--- config.mk ---
export PLATFORM = asap7
export DESIGN_NAME = os_fault_seq_ctrl
export DESIGN_NICKNAME = d
export VERILOG_FILES = /design/src/rtl/os_fault_seq_ctrl_pkg.sv /design/src/rtl/os_fault_seq_ctrl_skew.sv /design/src/rtl/os_fault_seq_ctrl.sv
export SDC_FILE = /design/constraint.sdc
export NUM_CORES = 1
export LEC_CHECK = 0
export BUFFER_PORTS_ARGS = -buffer_cell BUFx2_ASAP7_75t_R
export CORE_MARGIN = 1
export CORE_UTILIZATION = 59
export CORNER = WC
export DETAILED_ROUTE_END_ITERATION = 16
export PLACE_DENSITY = 0.84
export SLEW_MARGIN = 10
export SYNTH_ARGS = -nofsm -noshare
export SYNTH_HDL_FRONTEND = slang
export SYNTH_HIERARCHICAL = 1
export SYNTH_MINIMUM_KEEP_SIZE = 0
export SYNTH_SLANG_ARGS = --single-unit
--- constraint.sdc ---
# times in ps, capacitances in fF
create_clock -name clk -period 1280 [get_ports clk]
set_clock_uncertainty 5 [all_clocks]
set_input_delay 320 -clock clk [delete_from_list [all_inputs] [get_ports clk]]
set_output_delay 320 -clock clk [all_outputs]
set_load 10 [all_outputs]
--- src/rtl/os_fault_seq_ctrl_pkg.sv ---
// os_ctrl_pkg: state encoding and index helpers shared by
// the output-stationary fault sequencer and its skew generator.
package os_ctrl_pkg;

   typedef enum logic [1:0] {
      IDLE,
      FEED,
      DRAIN,
      DONE
   } os_state_e;

   function automatic int idx_w(input int n);
      return (n < 2) ? 1 : $clog2(n);
   endfunction

   function automatic int pe_idx(
      input int r,
      input int c,
      input int cols
   );
      return r * cols + c;
   endfunction

endpackage

--- src/rtl/os_fault_seq_ctrl_skew.sv ---
// os_skew_gen: diagonal operand-valid skew for the PE array,
// row r / column c valid for k_len cycles starting at cycle r / c.
module os_skew_gen
   import os_ctrl_pkg::*;
#(
   parameter int ROWS  = 4,
   parameter int COLS  = 4,
   parameter int K_W   = 16,
   parameter int CYC_W = 16
) (
   input  logic             feed,
   input  logic [CYC_W-1:0] cyc,
   input  logic [K_W-1:0]   k_len,
   output logic [ROWS-1:0]  row_valid,
   output logic [COLS-1:0]  col_valid
);

   localparam int W = ((K_W > CYC_W) ? K_W : CYC_W) + 2;

   logic [W-1:0] cyc_x;
   logic [W-1:0] k_x;

   assign cyc_x = W'(cyc);
   assign k_x   = W'(k_len);

   always_comb begin
      row_valid = '0;
      col_valid = '0;
      for (int r = 0; r < ROWS; r++) begin
         row_valid[r] = feed
                      && (cyc_x >= W'(r))
                      && (cyc_x < W'(r) + k_x);
      end
      for (int c = 0; c < COLS; c++) begin
         col_valid[c] = feed
                      && (cyc_x >= W'(c))
                      && (cyc_x < W'(c) + k_x);
      end
   end

endmodule

--- src/rtl/os_fault_seq_ctrl.sv ---
// os_fault_seq_ctrl: tile-pass sequencer with single-PE fault window.
// Optional FAULT_PERMANENT_EN adds a fault_perm (window to pass end).
module os_fault_seq_ctrl
   import os_ctrl_pkg::*;
#(
   parameter int D_W   = 8,
   parameter int ROWS  = 4,
   parameter int COLS  = 4,
   parameter int K_W   = 16,
   parameter int CYC_W = 16,
   localparam int RW   = idx_w(ROWS),
   localparam int CW   = idx_w(COLS)
) (
   input  logic                     clk,
   input  logic                     rst,
   input  logic                     start,
   input  logic [K_W-1:0]           k_len,
   input  logic                     fault_en,
   input  logic [RW-1:0]            fault_row,
   input  logic [CW-1:0]            fault_col,
   input  logic [D_W-1:0]           fault_val,
   input  logic [CYC_W-1:0]         fault_start,
   input  logic [CYC_W-1:0]         fault_dur,
`ifdef FAULT_PERMANENT_EN
   input  logic                     fault_perm,
`endif
   output logic                     init_o,
   output logic [ROWS-1:0]          row_valid,
   output logic [COLS-1:0]          col_valid,
   output logic                     drain_en,
   output logic [ROWS*COLS*D_W-1:0] fault_mask,
   output logic [CYC_W-1:0]         cyc,
   output logic                     busy,
   output logic                     done,
   output logic                     cfg_err
);

   localparam int LW = ((K_W > CYC_W) ? K_W : CYC_W) + 2;

   os_state_e state_q;
   os_state_e state_d;
   logic [CYC_W-1:0] cyc_d;

   logic [K_W-1:0]   k_q;
   logic             fen_q;
   logic [RW-1:0]    row_q;
   logic [CW-1:0]    col_q;
   logic [D_W-1:0]   val_q;
   logic [CYC_W-1:0] fs_q;
   logic [CYC_W-1:0] fd_q;
   logic             oor_q;
   logic             perm_q;

   logic [LW-1:0] len;
   logic          last_feed;
   logic          last_drain;
   logic          accept;

   assign accept     = (state_q == IDLE) && start;
   assign len        = LW'(k_q) + LW'(ROWS + COLS - 2);
   assign last_feed  = LW'(cyc) == len - LW'(1);
   assign last_drain = LW'(cyc) == len + LW'(COLS - 1);

   always_ff @(posedge clk or negedge rst) begin
      if (!rst) begin
         state_q <= IDLE;
         cyc     <= '0;
         k_q     <= '0;
         fen_q   <= 1'b0;
         row_q   <= '0;
         col_q   <= '0;
         val_q   <= '0;
         fs_q    <= '0;
         fd_q    <= '0;
         oor_q   <= 1'b0;
      end else begin
         state_q <= state_d;
         cyc     <= cyc_d;
         if (accept) begin
            k_q   <= k_len;
            fen_q <= fault_en;
            row_q <= fault_row;
            col_q <= fault_col;
            val_q <= fault_val;
            fs_q  <= fault_start;
            fd_q  <= fault_dur;
            oor_q <= (int'(fault_row) >= ROWS)
                  || (int'(fault_col) >= COLS);
         end
      end
   end

`ifdef FAULT_PERMANENT_EN
   always_ff @(posedge clk or negedge rst) begin
      if (!rst) begin
         perm_q <= 1'b0;
      end else if (accept) begin
         perm_q <= fault_perm;
      end
   end
`else
   assign perm_q = 1'b0;
`endif

   always_comb begin
      state_d = state_q;
      cyc_d   = cyc;
      unique case (state_q)
         IDLE: begin
            cyc_d = '0;
            if (start) begin
               state_d = (k_len == '0) ? DONE : FEED;
            end
         end
         FEED: begin
            cyc_d = cyc + CYC_W'(1);
            if (last_feed) begin
               state_d = DRAIN;
            end
         end
         DRAIN: begin
            cyc_d = cyc + CYC_W'(1);
            if (last_drain) begin
               state_d = DONE;
            end
         end
         DONE: begin
            state_d = IDLE;
            cyc_d   = '0;
         end
         default: begin
            state_d = IDLE;
            cyc_d   = '0;
         end
      endcase
   end

   // outputs are computed for the next cycle and registered
   logic            feed_d;
   logic [K_W-1:0]  k_sel;
   logic [ROWS-1:0] rv_d;
   logic [COLS-1:0] cv_d;
   logic            init_d;
   logic            drain_d;
   logic            busy_d;
   logic            done_d;
   logic            err_d;

   assign feed_d = (state_d == FEED);
   assign k_sel  = (state_q == IDLE) ? k_len : k_q;

   os_skew_gen #(
      .ROWS  (ROWS),
      .COLS  (COLS),
      .K_W   (K_W),
      .CYC_W (CYC_W)
   ) u_skew (
      .feed      (feed_d),
      .cyc       (cyc_d),
      .k_len     (k_sel),
      .row_valid (rv_d),
      .col_valid (cv_d)
   );

   always_comb begin
      init_d  = feed_d && (cyc_d == '0);
      drain_d = (state_d == DRAIN);
      busy_d  = (state_d != IDLE);
      done_d  = (state_d == DONE);
      err_d   = done_d && (state_q == DRAIN) && oor_q;
   end

   always_ff @(posedge clk or negedge rst) begin
      if (!rst) begin
         init_o    <= 1'b0;
         row_valid <= '0;
         col_valid <= '0;
         drain_en  <= 1'b0;
         busy      <= 1'b0;
         done      <= 1'b0;
         cfg_err   <= 1'b0;
      end else begin
         init_o    <= init_d;
         row_valid <= rv_d;
         col_valid <= cv_d;
         drain_en  <= drain_d;
         busy      <= busy_d;
         done      <= done_d;
         cfg_err   <= err_d;
      end
   end

   // window compare is one bit wider so start+dur never wraps
   logic [CYC_W:0] c_x;
   logic [CYC_W:0] fs_x;
   logic [CYC_W:0] fe_x;
   logic           in_win;
   logic           active;

   assign c_x    = {1'b0, cyc};
   assign fs_x   = {1'b0, fs_q};
   assign fe_x   = fs_x + {1'b0, fd_q};
   assign in_win = (c_x >= fs_x) && (perm_q || (c_x < fe_x));
   assign active = fen_q && !oor_q && (fd_q != '0)
                && ((state_q == FEED) || (state_q == DRAIN))
                && in_win;

   for (genvar r = 0; r < ROWS; r++) begin : g_row
      for (genvar c = 0; c < COLS; c++) begin : g_col
         assign fault_mask[pe_idx(r, c, COLS)*D_W +: D_W] =
            (active && (int'(row_q) == r) && (int'(col_q) == c))
            ? val_q : '0;
      end
   end

endmodule

# Word level (Yosys, flattened, before mapping)
# Cells that the tools add are included.
dict set report op_classes {
  eq_ne 14
  reduce_logical 43
  add_sub_neg 8
  magnitude_cmp 9
  n_mux 23
}
# op n
set ops {}
lappend ops {{8-bit two-way mux} 16}
lappend ops {{16-bit by 18-bit less-than comparator with 1-bit output} 3}
lappend ops {{16-bit by 18-bit == test with 1-bit output} 2}
lappend ops {{2-bit by 16-bit adder with 17-bit output, first input constant} 2}
lappend ops {{1-bit logical AND} 33}
lappend ops {{16-bit by 2-bit >= comparator with 1-bit output, second input constant} 2}
lappend ops {{16-bit zero test} 2}
lappend ops {{16-bit one-hot mux with 2 select lines} 1}
lappend ops {{17-bit by 2-bit adder with 18-bit output, second input constant} 1}
lappend ops {{17-bit by 1-bit subtractor with 18-bit output, second input constant} 1}
lappend ops {{1-bit by 16-bit adder with 17-bit output, first input constant} 1}
lappend ops {{16-bit by 16-bit adder with 17-bit output} 1}
lappend ops {{16-bit by 3-bit adder with 17-bit output, second input constant} 1}
lappend ops {{16-bit by 17-bit less-than comparator with 1-bit output} 1}
lappend ops {{16-bit by 1-bit adder with 16-bit output, second input constant} 1}
lappend ops {{2-bit == test, second input constant} 8}
lappend ops {{16-bit by 1-bit >= comparator with 1-bit output, second input constant} 1}
lappend ops {{16-bit >= comparator} 1}
lappend ops {{16-bit less-than comparator} 1}
lappend ops {{16-bit two-way mux} 1}
lappend ops {{16-bit nonzero test} 1}
lappend ops {{2-bit by 1-bit == test with 1-bit output, second input constant} 4}
lappend ops {{2-bit two-way mux} 4}
lappend ops {{2-bit one-hot mux with 4 select lines} 1}
lappend ops {{other kinds (4)} 7}
dict set report totals {
  elab_cells 111
  register_bits 87
}

# Depth between registers and ports, before layout
# Gate-level depths: netlist of the first run.
dict set report logic_depth {
  word_depth 8
  mapped_depth 18
  depth_no_buf 16
}

# By module
# The synthesis of the first run kept the hierarchy.
# mod seq_area_each_um2 area_per_inst_um2 cells_each instances
set modules_own_cells {}
lappend modules_own_cells {os_fault_seq_ctrl 34.496 134.880 1107 1}
lappend modules_own_cells {os_skew_gen 0.000 35.473 313 1}

# Worst setup path after synthesis of the first run
# Ideal clock, no wire load.
dict set report synth_timing {
  path_type {reg-to-output}
  from {register fd_q[0]}
  to {output port fault_mask[112]}
  setup_slack_ps 121.9
  required_ps 955.0
  path_buffers 3
  arrival_ps 833.1
  path_stages_with_launch 16
  path_cell_list {DFFASRHQNx1 OR2x2 FAx1 OA21x2 AO32x1 AOI21x1 MAJx2 MAJx2 AO222x2 AO22x1 AO32x1 AO32x1 BUFx3 BUFx12f BUFx3 NOR2x1}
}
dict set report synth_between {
  elab_chain_len 7
  elab_cells_between_ends 10
}
# item line
set synth_rtl {}
lappend synth_rtl {{start: declaration} os_fault_seq_ctrl.sv:50} ;# logic [CYC_W-1:0] fd_q;
lappend synth_rtl {{start signal: assignment} os_fault_seq_ctrl.sv:86} ;# fd_q <= fault_dur;
lappend synth_rtl {{16-bit by 16-bit adder with 17-bit output or 16-bit nonzero test (tied branches)} {os_fault_seq_ctrl.sv:202, os_fault_seq_ctrl.sv:204}}
lappend synth_rtl {{16-bit by 17-bit less-than comparator with 1-bit output or 1-bit logical AND (tied branches)} {os_fault_seq_ctrl.sv:203, os_fault_seq_ctrl.sv:204}}
lappend synth_rtl {{1-bit logical AND, on equally long branches} {os_fault_seq_ctrl.sv:203, os_fault_seq_ctrl.sv:205}}
lappend synth_rtl {{1-bit logical AND *} os_fault_seq_ctrl.sv:206} ;# && in_win;
lappend synth_rtl {{1-bit logical AND * (2 in series)} os_fault_seq_ctrl.sv:211} ;# (active && (int'(row_q) == r) && (int'(col_q) == c))
lappend synth_rtl {{8-bit two-way mux *} os_fault_seq_ctrl.sv:212} ;# ? val_q : '0;
lappend synth_rtl {{end: declaration} os_fault_seq_ctrl.sv:31} ;# output logic [ROWS*COLS*D_W-1:0] fault_mask,
# Mark *: on every way between the ends. The rest lies on a longest branch, timed or not.

# Final worst setup path of the first run
dict set report layout_timing {
  from {register fd_q[2]}
  to {output port fault_mask[55]}
}
# The elaborated chain is that of the path after synthesis.

==> results of run 1 <==
## worst max-delay path by stage
stage	start	end	depth (start not counted)	slack, ps
global route	fd_q[0]	fault_mask[64]	15	-3
floorplan	fd_q[0]	fault_mask[112]	15	122
global placement	fd_q[0]	fault_mask[127]	14	96
finish	fd_q[2]	fault_mask[55]	12	20
detailed placement	fd_q[1]	fault_mask[96]	12	82
CTS	fs_q[1]	fault_mask[7]	12	2
## layer usage
layer	vias to the layer above	share of wire	wire length, um
M2	7752	0.34	1390
M5	0	0.023	94
M4	98	0.14	581
M6	0	0	0
M3	1153	0.49	1990
M1	5399	-	-
M7	-	0	0
## worst reg2reg max path, stage delays in order (launching register included)
cell and delay [ps]:
DFFASRHQNx1 145, OR3x1 73, OR2x2 50, OR3x1 62, OR2x2 48, OR3x1 61
OR3x1 67, OR3x1 66, OR3x1 63, XNOR2x2 45, AND2x2 45, INVx1 50
XNOR2x2 67, AND3x1 30, OA211x2 60, AOI211x1 30
## what timing repair did
item / 4_1_cts / 5_1_grt
pin swaps: 1 / 0
endpoints found under the setup margin: 128 / 126
gates resized for setup: 7 / 116
setup buffers: 3 / 8
## metrics by stage
| stage | hold slack [ps] | cells | setup WS, ps | TNS (ps) | cell area, sq um |
|---|---|---|---|---|---|
| 4_1_cts | 101 | 1741 | 1.58 | 0 | 186 |
| 3_5_place_dp | 101 | 1722 | 82.3 | 0 | 184 |
| 3_3_place_gp | 99.4 | 1722 | 95.9 | 0 | 184 |
| 5_1_grt | 104 | 1749 | -2.68 | -12.6 | 188 |
| 6_report | 101 | 1749 | 20.3 | 0 | 188 |
| 2_1_floorplan | 96.7 | 1510 | 122 | 0 | 174 |
## sequential cells by signal, indices dropped and copies added (netlist names), 2 cells and up
name,cells
col_valid,4
row_valid,4
col_q,2
fs_q,16
val_q,8
row_q,2
k_q,16
state_q,2
fd_q,16
cyc,16
## logic make-up after synthesis
logic type | Yosys count | synth area share
adder cells (fa/ha/maj) | 32 | 0.0251
XOR/XNOR | 133 | 0.125
AND/OR/NAND/NOR | 629 | 0.361
buffers and inverters | 245 | 0.0917
AO/OA/AOI/OAI | 288 | 0.194
other | 2 | 0.000514
flip-flops | 91 | 0.202
## synth_stat cells, types with 3 or more instances
master	number
AND4x1	40
AO21x1	122
AO31x2	5
NOR2x1	144
AND2x2	94
BUFx4f	3
AO222x2	5
NOR3x1	16
NAND2x1	54
AOI22x1	6
AND5x1	52
INVx1	99
OA22x2	7
OAI21x1	20
BUFx2	128
OA21x2	27
AOI21x1	13
BUFx3	12
OR3x1	41
XNOR2x2	96
OA211x2	25
AOI211x1	4
OR2x2	37
AND3x1	48
AO22x1	11
XOR2x2	34
OR5x1	65
AO221x1	17
MAJx2	31
NAND3x1	7
DFFASRHQNx1	91
OA222x2	6
AO32x1	8
OAI22x1	3
AOI221x1	4
OR4x1	25
## power by group
| group | internal [mW] | leakage (nW) | switching, mW |
|---|---|---|---|
| clock network | 0.0153 | 28.1 | 0.0247 |
| logic | 0.00207 | 2670 | 0.00406 |
| registers | 0.0454 | 221 | 0 |
## cell type report
| class | instances | share of cell area |
|---|---|---|
| tap | 124 | 0.0192 |
| sequential | 91 | 0.183 |
| timing repair buffer | 245 | 0.106 |
| inverter | 99 | 0.0231 |
| clock inverter | 4 | 0.00217 |
| clock buffer | 12 | 0.00673 |
| multi-input combinational | 1082 | 0.639 |
| tie | 92 | 0.0214 |
==> results_dict.tcl, run 1 <==
set metrics [dict create \
    status "finished, final reports clean" \
    cts_buffers 9 \
    fin_util 0.664 \
    clock_path_buffers 2 \
    crit_buf_inv 2 \
    r2r-start "cyc[0]" \
    cap_viol_max_count 0 \
    min_path_cells 2 \
    period_minus_slack_ps 1260 \
    min_to "fen_q" \
    syn_inst 1420 \
    avgSynthCellArea_sq_um 0.120 \
    cp_slowest_cell "DFFASRHQNx1" \
    antenna_cells 0 \
    yosysTopAreaCellShare 0.202 \
    layout_commonest_cell "NOR2x1" \
    drive_gt1_frac 0.395 \
    yosysUniqueCellTypes 50 \
    cts_root_buf "BUFx4" \
    hpwl_mm 3.12 \
    hold_viol_final 0 \
    via_per_inst 8.23 \
    grt_pass1_wl_mm 6.19 \
    top_usage_layer "M2" \
    die_w_um 19.0 \
    use_m2 0.303 \
    ant_nets 0 \
    fp.dieH_um 19.0 \
    yosysTopAreaCell "DFFASRHQNx1" \
    yosys_register_bits 91 \
    multi_input_area_sq_um 120 \
    worstPathArrival_ps 935 \
    grt_pass1_vias 12349 \
    rrSetupSlack_ps 276 \
    fmax_mhz 794 \
    cp-end-kind "output port" \
    fp.coreArea_sq_um 284 \
    grt_util_m4 0.0374 \
    start_util 0.600 \
    crit_family "compound AO/OA/AOI/OAI gates" \
    grt_max_degree 69 \
    nFillCells 1532 \
    finalPower_uw 94.4 \
    final_nets 1685 \
    insertion_delay_ps 102 \
    gp_congestion 0.566 \
    yosysWarnings 33 \
    mostFrequentLayoutCells "NOR2x1 (144), BUFx2 (131), AO21x1 (122), BUFx3 (111), INVx1 (98)" \
    report.final.slew_viol_count 0 \
    seq_area_sq_um 34.5 \
    criticalPathCategory "register to output port" \
    cp_data_required_time_ps 955 \
    p_per_area_mw_per_mm2 501 \
    ys.flop_type "DFFASRHQNx1" \
    synthArstFlopShare 1.00 \
    period_share 0.984 \
    worst_pin_slew_ps 275 \
    cts_tree "built" \
    hold_class "register to register" \
    crit_chain "OA211x2 -> OR5x1 -> AO21x1 -> AO21x1 -> AO21x1 -> OA21x2 -> OR3x1 -> AO221x2 -> BUFx5 -> OR5x1 -> NOR2x1 -> BUFx2" \
    fp-row-count 62 \
    worstReg2RegEnd "row_valid[2]" \
    worstPathMaxFanout 56 \
    cp_slowest_stage_delay_ps 121 \
    grt_usage 0.129 \
    num_vias 14402 \
    synth.area.top_cells "DFFASRHQNx1 (20%), XNOR2x2 (9.0%), NOR2x1 (7.4%)" \
    io_buffer_count 219 \
    worstRegToRegCells 15 \
    grt-ovfl-total 0 \
    ioPinCount 221 \
    ys_seq_area_frac 0.202 \
    wl_mm 4.06 \
    setup_viol 0 \
    grtUsagem3 0.263 \
    ctsHoldBuffers 0 \
    clk_pin_slew_ps 46 \
    cp-start-kind "register" \
    wl_per_cell_um 2.32 \
    path_common_cell "AO21x1" \
    drt_pre_antenna_iters 4 \
    die_area_sq_um 361 \
    area_growth_syn_to_layout_pct 10.6 \
    drc 0 \
    drtIter0Drc 554 \
    cts.htree.levels 3 \
    synth_area_sq_um 170 \
    hp-start "fen_q" \
    max-vdd-ir-drop_uv 389 \
    clock_sinks 91 \
    p_leak_nw 2920 \
    maxSlewHeadroom 0.141 \
]
(Power assumes the default switching activity.)
==> run 2, diff against run 1 <==
--- a/config.mk
+++ b/config.mk
@@ -9,6 +9,7 @@
 export CORE_MARGIN = 1
 export CORE_UTILIZATION = 59
 export CORNER = WC
+export CTS_BUF_LIST = BUFx8_ASAP7_75t_R
 export DETAILED_ROUTE_END_ITERATION = 16
 export PLACE_DENSITY = 0.84
 export SLEW_MARGIN = 10
==> run 2 against run 1 <==
Register-to-register slack improved by 5 ps. Fmax decreased by 0.82%. Combinational power increased by 4.2%. Flip-flop and latch count stayed put. First-iteration DRC count increased by 3.6%. Hold slack better by 0.38 ps. Critical path depth rose by 3. Count of clock-buffer cells in the layout shrank 3. Power rose by 7.1%. Final area down 0.48%. Sequential power about the same. Setup slack got worse by 10 ps. Highest routed layer unchanged.
==> results_dict.tcl, run 2 (synthesis gave the netlist of run 1 again) <==
set metrics [dict create \
    cts_tree "built" \
    ant_nets 0 \
    insertion_delay_ps 81 \
    gp_congestion 0.566 \
    fp-row-count 62 \
    cap_viol_max_count 0 \
    layout_commonest_cell "BUFx2" \
    via_per_inst 8.16 \
    fin_cells 1746 \
    maxSlewHeadroom 0.131 \
    cts_root_buf "BUFx8" \
    pwr-share-seq 0.454 \
    startpoint "fs_q[0]" \
    drt_pre_antenna_iters 4 \
    crit_chain "OR2x2 -> FAx1 -> BUFx3 -> OA21x2 -> AO221x1 -> AOI21x1 -> MAJx2 -> MAJx2 -> AO222x2 -> AO22x1 -> AO32x1 -> AO32x2 -> BUFx10 -> NOR2x1 -> BUFx2" \
    r2r-start "cyc[0]" \
    p_per_area_mw_per_mm2 540 \
    cp-endpoint "fault_mask[114]" \
    wl_mm 4.03 \
    power_frac_comb 0.091 \
    place_inst 1722 \
    clock_path_buffers 2 \
    period_minus_slack_ps 1270 \
    hold_slack_ps 102 \
    worstPathArrival_ps 945 \
    io_buffer_count 219 \
    grt_pass1_vias 12341 \
    grt_usage 0.130 \
    worstPathMaxFanout 68 \
    p_switching_uw 29.5 \
    period_share 0.992 \
    ioPinCount 221 \
    wl_per_cell_um 2.31 \
    ctsHoldBuffers 0 \
    drc 0 \
    status "finished, final reports clean" \
    p_clk_frac 0.455 \
    nFillCells 1540 \
    hold_class "register to register" \
    die_area_sq_um 361 \
    grt_pass1_wl_mm 6.19 \
    cp_slowest_stage_delay_ps 115 \
    area_growth_syn_to_layout_pct 10.0 \
    worstReg2RegEnd "row_valid[2]" \
    pre_cts_ws_ps 82.3 \
    crit_cells 15 \
    setup_viol 0 \
    worst_pin_slew_ps 278 \
    num_vias 14249 \
    fin_ws_ps 9.90 \
    cp_slowest_cell "DFFASRHQNx1" \
    cp-start-kind "register" \
    fp.coreArea_sq_um 284 \
    grt_max_degree 69 \
    drtIter0Drc 574 \
    hpwl_mm 3.12 \
    fmax_mhz 787 \
    crit_family "compound AO/OA/AOI/OAI gates" \
    cp-end-kind "output port" \
    fp.dieH_um 19.0 \
    report.final.slew_viol_count 0 \
    max-vdd-ir-drop_uv 432 \
    clock_sinks 91 \
    path_common_cell "MAJx2" \
    grt-ovfl-total 0 \
    final_nets 1682 \
    p_sw_frac 0.291 \
    finalPower_uw 101 \
    criticalPathCategory "register to output port" \
    hold_viol_final 0 \
    internal-power_uw 68.9 \
    antenna_cells 0 \
    die_w_um 19.0 \
    cts_buffers 9 \
    p_leak_nw 2820 \
    cts.htree.levels 3 \
    start_util 0.600 \
    drive_gt1_frac 0.393 \
    cp_data_required_time_ps 955 \
    mostFrequentLayoutCells "BUFx2 (232), NOR2x1 (144), AO21x1 (122), INVx1 (100), XNOR2x2 (96)" \
    worstRegToRegCells 15 \
    rrSetupSlack_ps 281 \
    clk_pin_slew_ps 28 \
    crit_buf_inv 3 \
]
[run 2: changes by cell type in the layout (fill, tap and decap cells not counted), sizes merged]
cell  previous run  this run
INV            103       106
BUF            257       251
[run 2: cell type report]
class	count	area, sq um	share of cell area
repair buffers	242	18.6	0.0990
tie cells	92	4.02	0.0215
flip-flops and latches	91	34.5	0.184
clock inverters	7	0.554	0.00296
clock buffers	9	1.57	0.00840
multi-input cells	1082	120	0.642
inverters	99	4.36	0.0233
well taps	124	3.62	0.0193
[run 2: routing by layer]
| metal | wire length [um] | share of wire | vias up | track usage |
|---|---|---|---|---|
| M2 | 1390 | 0.34 | 7652 | 0.305 |
| M3 | 1960 | 0.49 | 1109 | 0.262 |
| M6 | 0 | 0 | 0 | 0 |
| M7 | 0 | 0 | - | 0 |
| M4 | 594 | 0.15 | 96 | 0.0407 |
| M1 | - | - | 5392 | - |
| M5 | 91 | 0.023 | 0 | 0.0256 |
[run 2: power groups by stage]
stage                     Clock (mW)  Combinational (mW)  Sequential (mW)
final                         0.0461             0.00917           0.0459
after floorplan                    0             0.00409           0.0472
after CTS                     0.0463             0.00857           0.0460
after global routing          0.0486             0.00963           0.0459
after global placement             0             0.00851           0.0472
after detailed placement           0             0.00856           0.0472
[run 2: stage by stage]
| stage | cell area, sq um | utilization | setup TNS (ps) |
|---|---|---|---|
| 3_5_place_dp | 184 | 0.648 | 0 |
| 3_3_place_gp | 184 | 0.648 | 0 |
| 5_1_grt | 187 | 0.660 | -21.0 |
| 6_report | 187 | 0.660 | 0 |
| 2_1_floorplan | 174 | - | 0 |
| 4_1_cts | 186 | 0.656 | 0 |
[run 2: how the worst min path moves through the flow]
| stage | cells after the start | from | end | slack [ps] |
|---|---|---|---|---|
| floorplan | 2 | fen_q | fen_q | 97 |
| global placement | 2 | fen_q | fen_q | 99 |
| detailed placement | 2 | fen_q | fen_q | 101 |
| CTS | 2 | fen_q | fen_q | 101 |
| global route | 2 | fen_q | fen_q | 105 |
| finish | 2 | fen_q | fen_q | 102 |
[run 2: worst register-to-register path: cells and delay by family, from the launching register on]
family | cells | stage delay [ps]
AO/OA/AOI/OAI | 2 | 90
XOR/XNOR | 2 | 111
buffers and inverters | 1 | 50
flip-flops | 1 | 139
AND/OR/NAND/NOR | 10 | 566
[run 2: repair_timing]
item / 4_1_cts / 5_1_grt
resized for setup: 3 / 6
pin swaps: 1 / 0
setup buffers: 1 / 5
setup endpoints to repair: 109 / 128
==> run 3, diff against run 2 <==
--- a/config.mk
+++ b/config.mk
@@ -12,6 +12,7 @@
 export CTS_BUF_LIST = BUFx8_ASAP7_75t_R
 export DETAILED_ROUTE_END_ITERATION = 16
 export PLACE_DENSITY = 0.84
+export SETUP_SLACK_MARGIN = 10.0
 export SLEW_MARGIN = 10
 export SYNTH_ARGS = -nofsm -noshare
 export SYNTH_HDL_FRONTEND = slang
==> run 3 against run 2 <==
Core utilization increased by 0.067 points. Routed wire length about the same. Sequential power hardly changed. Power barely moved. Critical path type unchanged. Critical endpoint is now fault_mask[127]. Largest cell class unchanged. Highest routed layer unchanged.
==> results_dict.tcl, run 3 (synthesis gave the netlist of run 1 again) <==
set metrics [dict create \
    area_growth_syn_to_layout_pct 10.2 \
    report.final.slew_viol_count 0 \
    hpwl_mm 3.12 \
    criticalPathCategory "register to output port" \
    pre_cts_ws_ps 82.3 \
    p_switching_uw 29.5 \
    period_share 0.993 \
    layout_commonest_cell "BUFx2" \
    internal-power_uw 68.9 \
    cts.htree.levels 3 \
    ioPinCount 221 \
    fmax_mhz 787 \
    power_frac_comb 0.091 \
    num_vias 14241 \
    pwr-share-seq 0.454 \
    wl_mm 4.04 \
    use_m2 0.305 \
    die_w_um 19.0 \
    clock_sinks 91 \
    clk_pin_slew_ps 28 \
    worstPathMaxFanout 68 \
    grt_usage 0.130 \
    cts_buffers 9 \
    cts_tree "built" \
    p_leak_nw 2830 \
    top_usage_layer "M2" \
    ctsHoldBuffers 0 \
    start_util 0.600 \
    drtIter0Drc 569 \
    final.setup.tns_ps 0 \
    clock_path_buffers 2 \
    cp-start-kind "register" \
    rsz0062_at_grt "yes" \
    grt_max_degree 69 \
    fp.dieH_um 19.0 \
    ant_nets 0 \
    die_area_sq_um 361 \
    cts_root_buf "BUFx8" \
    cp-end-kind "output port" \
    cap_viol_max_count 0 \
    via_per_inst 8.16 \
    antenna_cells 0 \
    grtUsagem3 0.262 \
    max-vdd-ir-drop_uv 433 \
    insertion_delay_ps 82 \
    grt-ovfl-total 0 \
    mostFrequentLayoutCells "BUFx2 (225), NOR2x1 (144), AO21x1 (122), INVx1 (100), XNOR2x2 (96)" \
    grt_pass1_vias 12341 \
    rrSetupSlack_ps 282 \
    hold_viol_final 0 \
    drt_pre_antenna_iters 4 \
    status "finished, final reports clean" \
    fp-row-count 62 \
    fin_util 0.661 \
    p_clk_frac 0.456 \
    fin_ws_ps 8.74 \
    io_buffer_count 219 \
    worstPathArrival_ps 946 \
    period_minus_slack_ps 1271 \
    maxSlewHeadroom 0.131 \
    p_sw_frac 0.292 \
    p_per_area_mw_per_mm2 540 \
    grt_util_m4 0.0407 \
    hold_class "register to register" \
    drive_gt1_frac 0.393 \
    gp_congestion 0.566 \
    wl_per_cell_um 2.31 \
    worst_pin_slew_ps 278 \
    grt_pass1_wl_mm 6.19 \
    setup_viol 0 \
    final_nets 1682 \
    drc 0 \
    cp_data_required_time_ps 955 \
    fp.coreArea_sq_um 284 \
]
run 3: cell count changes in the layout (fill, tap and decap cells not counted):
cell,change
BUFx8,+2
BUFx3,+6
BUFx6f,-2
BUFx2,-7
BUFx4f,+1
run 3: final cells by class:
class | instances | area, sq um
flip-flops and latches | 91 | 34.5
inverters | 99 | 4.36
clock inverters | 7 | 0.554
well taps | 124 | 3.62
multi-input cells | 1082 | 120
tie cells | 92 | 4.02
repair buffers | 242 | 18.7
clock buffers | 9 | 1.57
fillers | 1540 | 96.2
run 3: what timing repair did:
action,in CTS,in global routing
gates resized for setup,5,15
setup buffers,1,5
hold endpoints to repair,0,0
setup endpoints to repair,112,124
pin swaps,1,0
run 3: worst max-delay path, stage by stage, from the launching register on:
cell	delay (ps)
DFFASRHQNx1	115
OR2x2	50
FAx1	56
BUFx3	43
OA21x2	32
AO221x1	40
AOI21x1	18
MAJx2	44
MAJx2	42
AO222x2	62
AO22x1	42
AO32x1	59
AO32x2	58
BUFx10	57
NOR2x1	35
BUFx2	67
run 3: per-stage QoR:
step           hold WS, ps  cell area, sq um  power (mW)  instances
3_5_place_dp           101               184      0.0557       1722
4_1_cts                101               186       0.101       1739
3_3_place_gp          99.4               184      0.0557       1722
6_report               102               188       0.101       1746
2_1_floorplan         96.7               174      0.0512       1510
5_1_grt                105               188       0.104       1746
run 3: worst paths after layout:
| path | from | endpoint | depth (start not counted) |
|---|---|---|---|
| min | fen_q | fen_q | 2 |
| min in group asynchronous | rst | k_q[9] | 1 |
| max | fs_q[0] | fault_mask[127] | 15 |
| max in group asynchronous | rst | fd_q[13] | 4 |
| max reg2reg | cyc[0] | row_valid[2] | 15 |
| min reg2reg | fen_q | fen_q | 2 |
run 3: power groups by stage:
stage          Clock [mW]  Sequential (mW)  Combinational, mW
3_5_place_dp            0           0.0472            0.00856
4_1_cts            0.0463           0.0460            0.00857
6_report           0.0461           0.0459            0.00918
2_1_floorplan           0           0.0472            0.00409
5_1_grt            0.0486           0.0459            0.00964
3_3_place_gp            0           0.0472            0.00851
run 3: layer usage:
metal	wire length, um	vias to the layer above
M2	1380	7668
M3	1960	1087
M6	0	0
M5	94	0
M1	-	5393
M4	591	93
M7	0	-
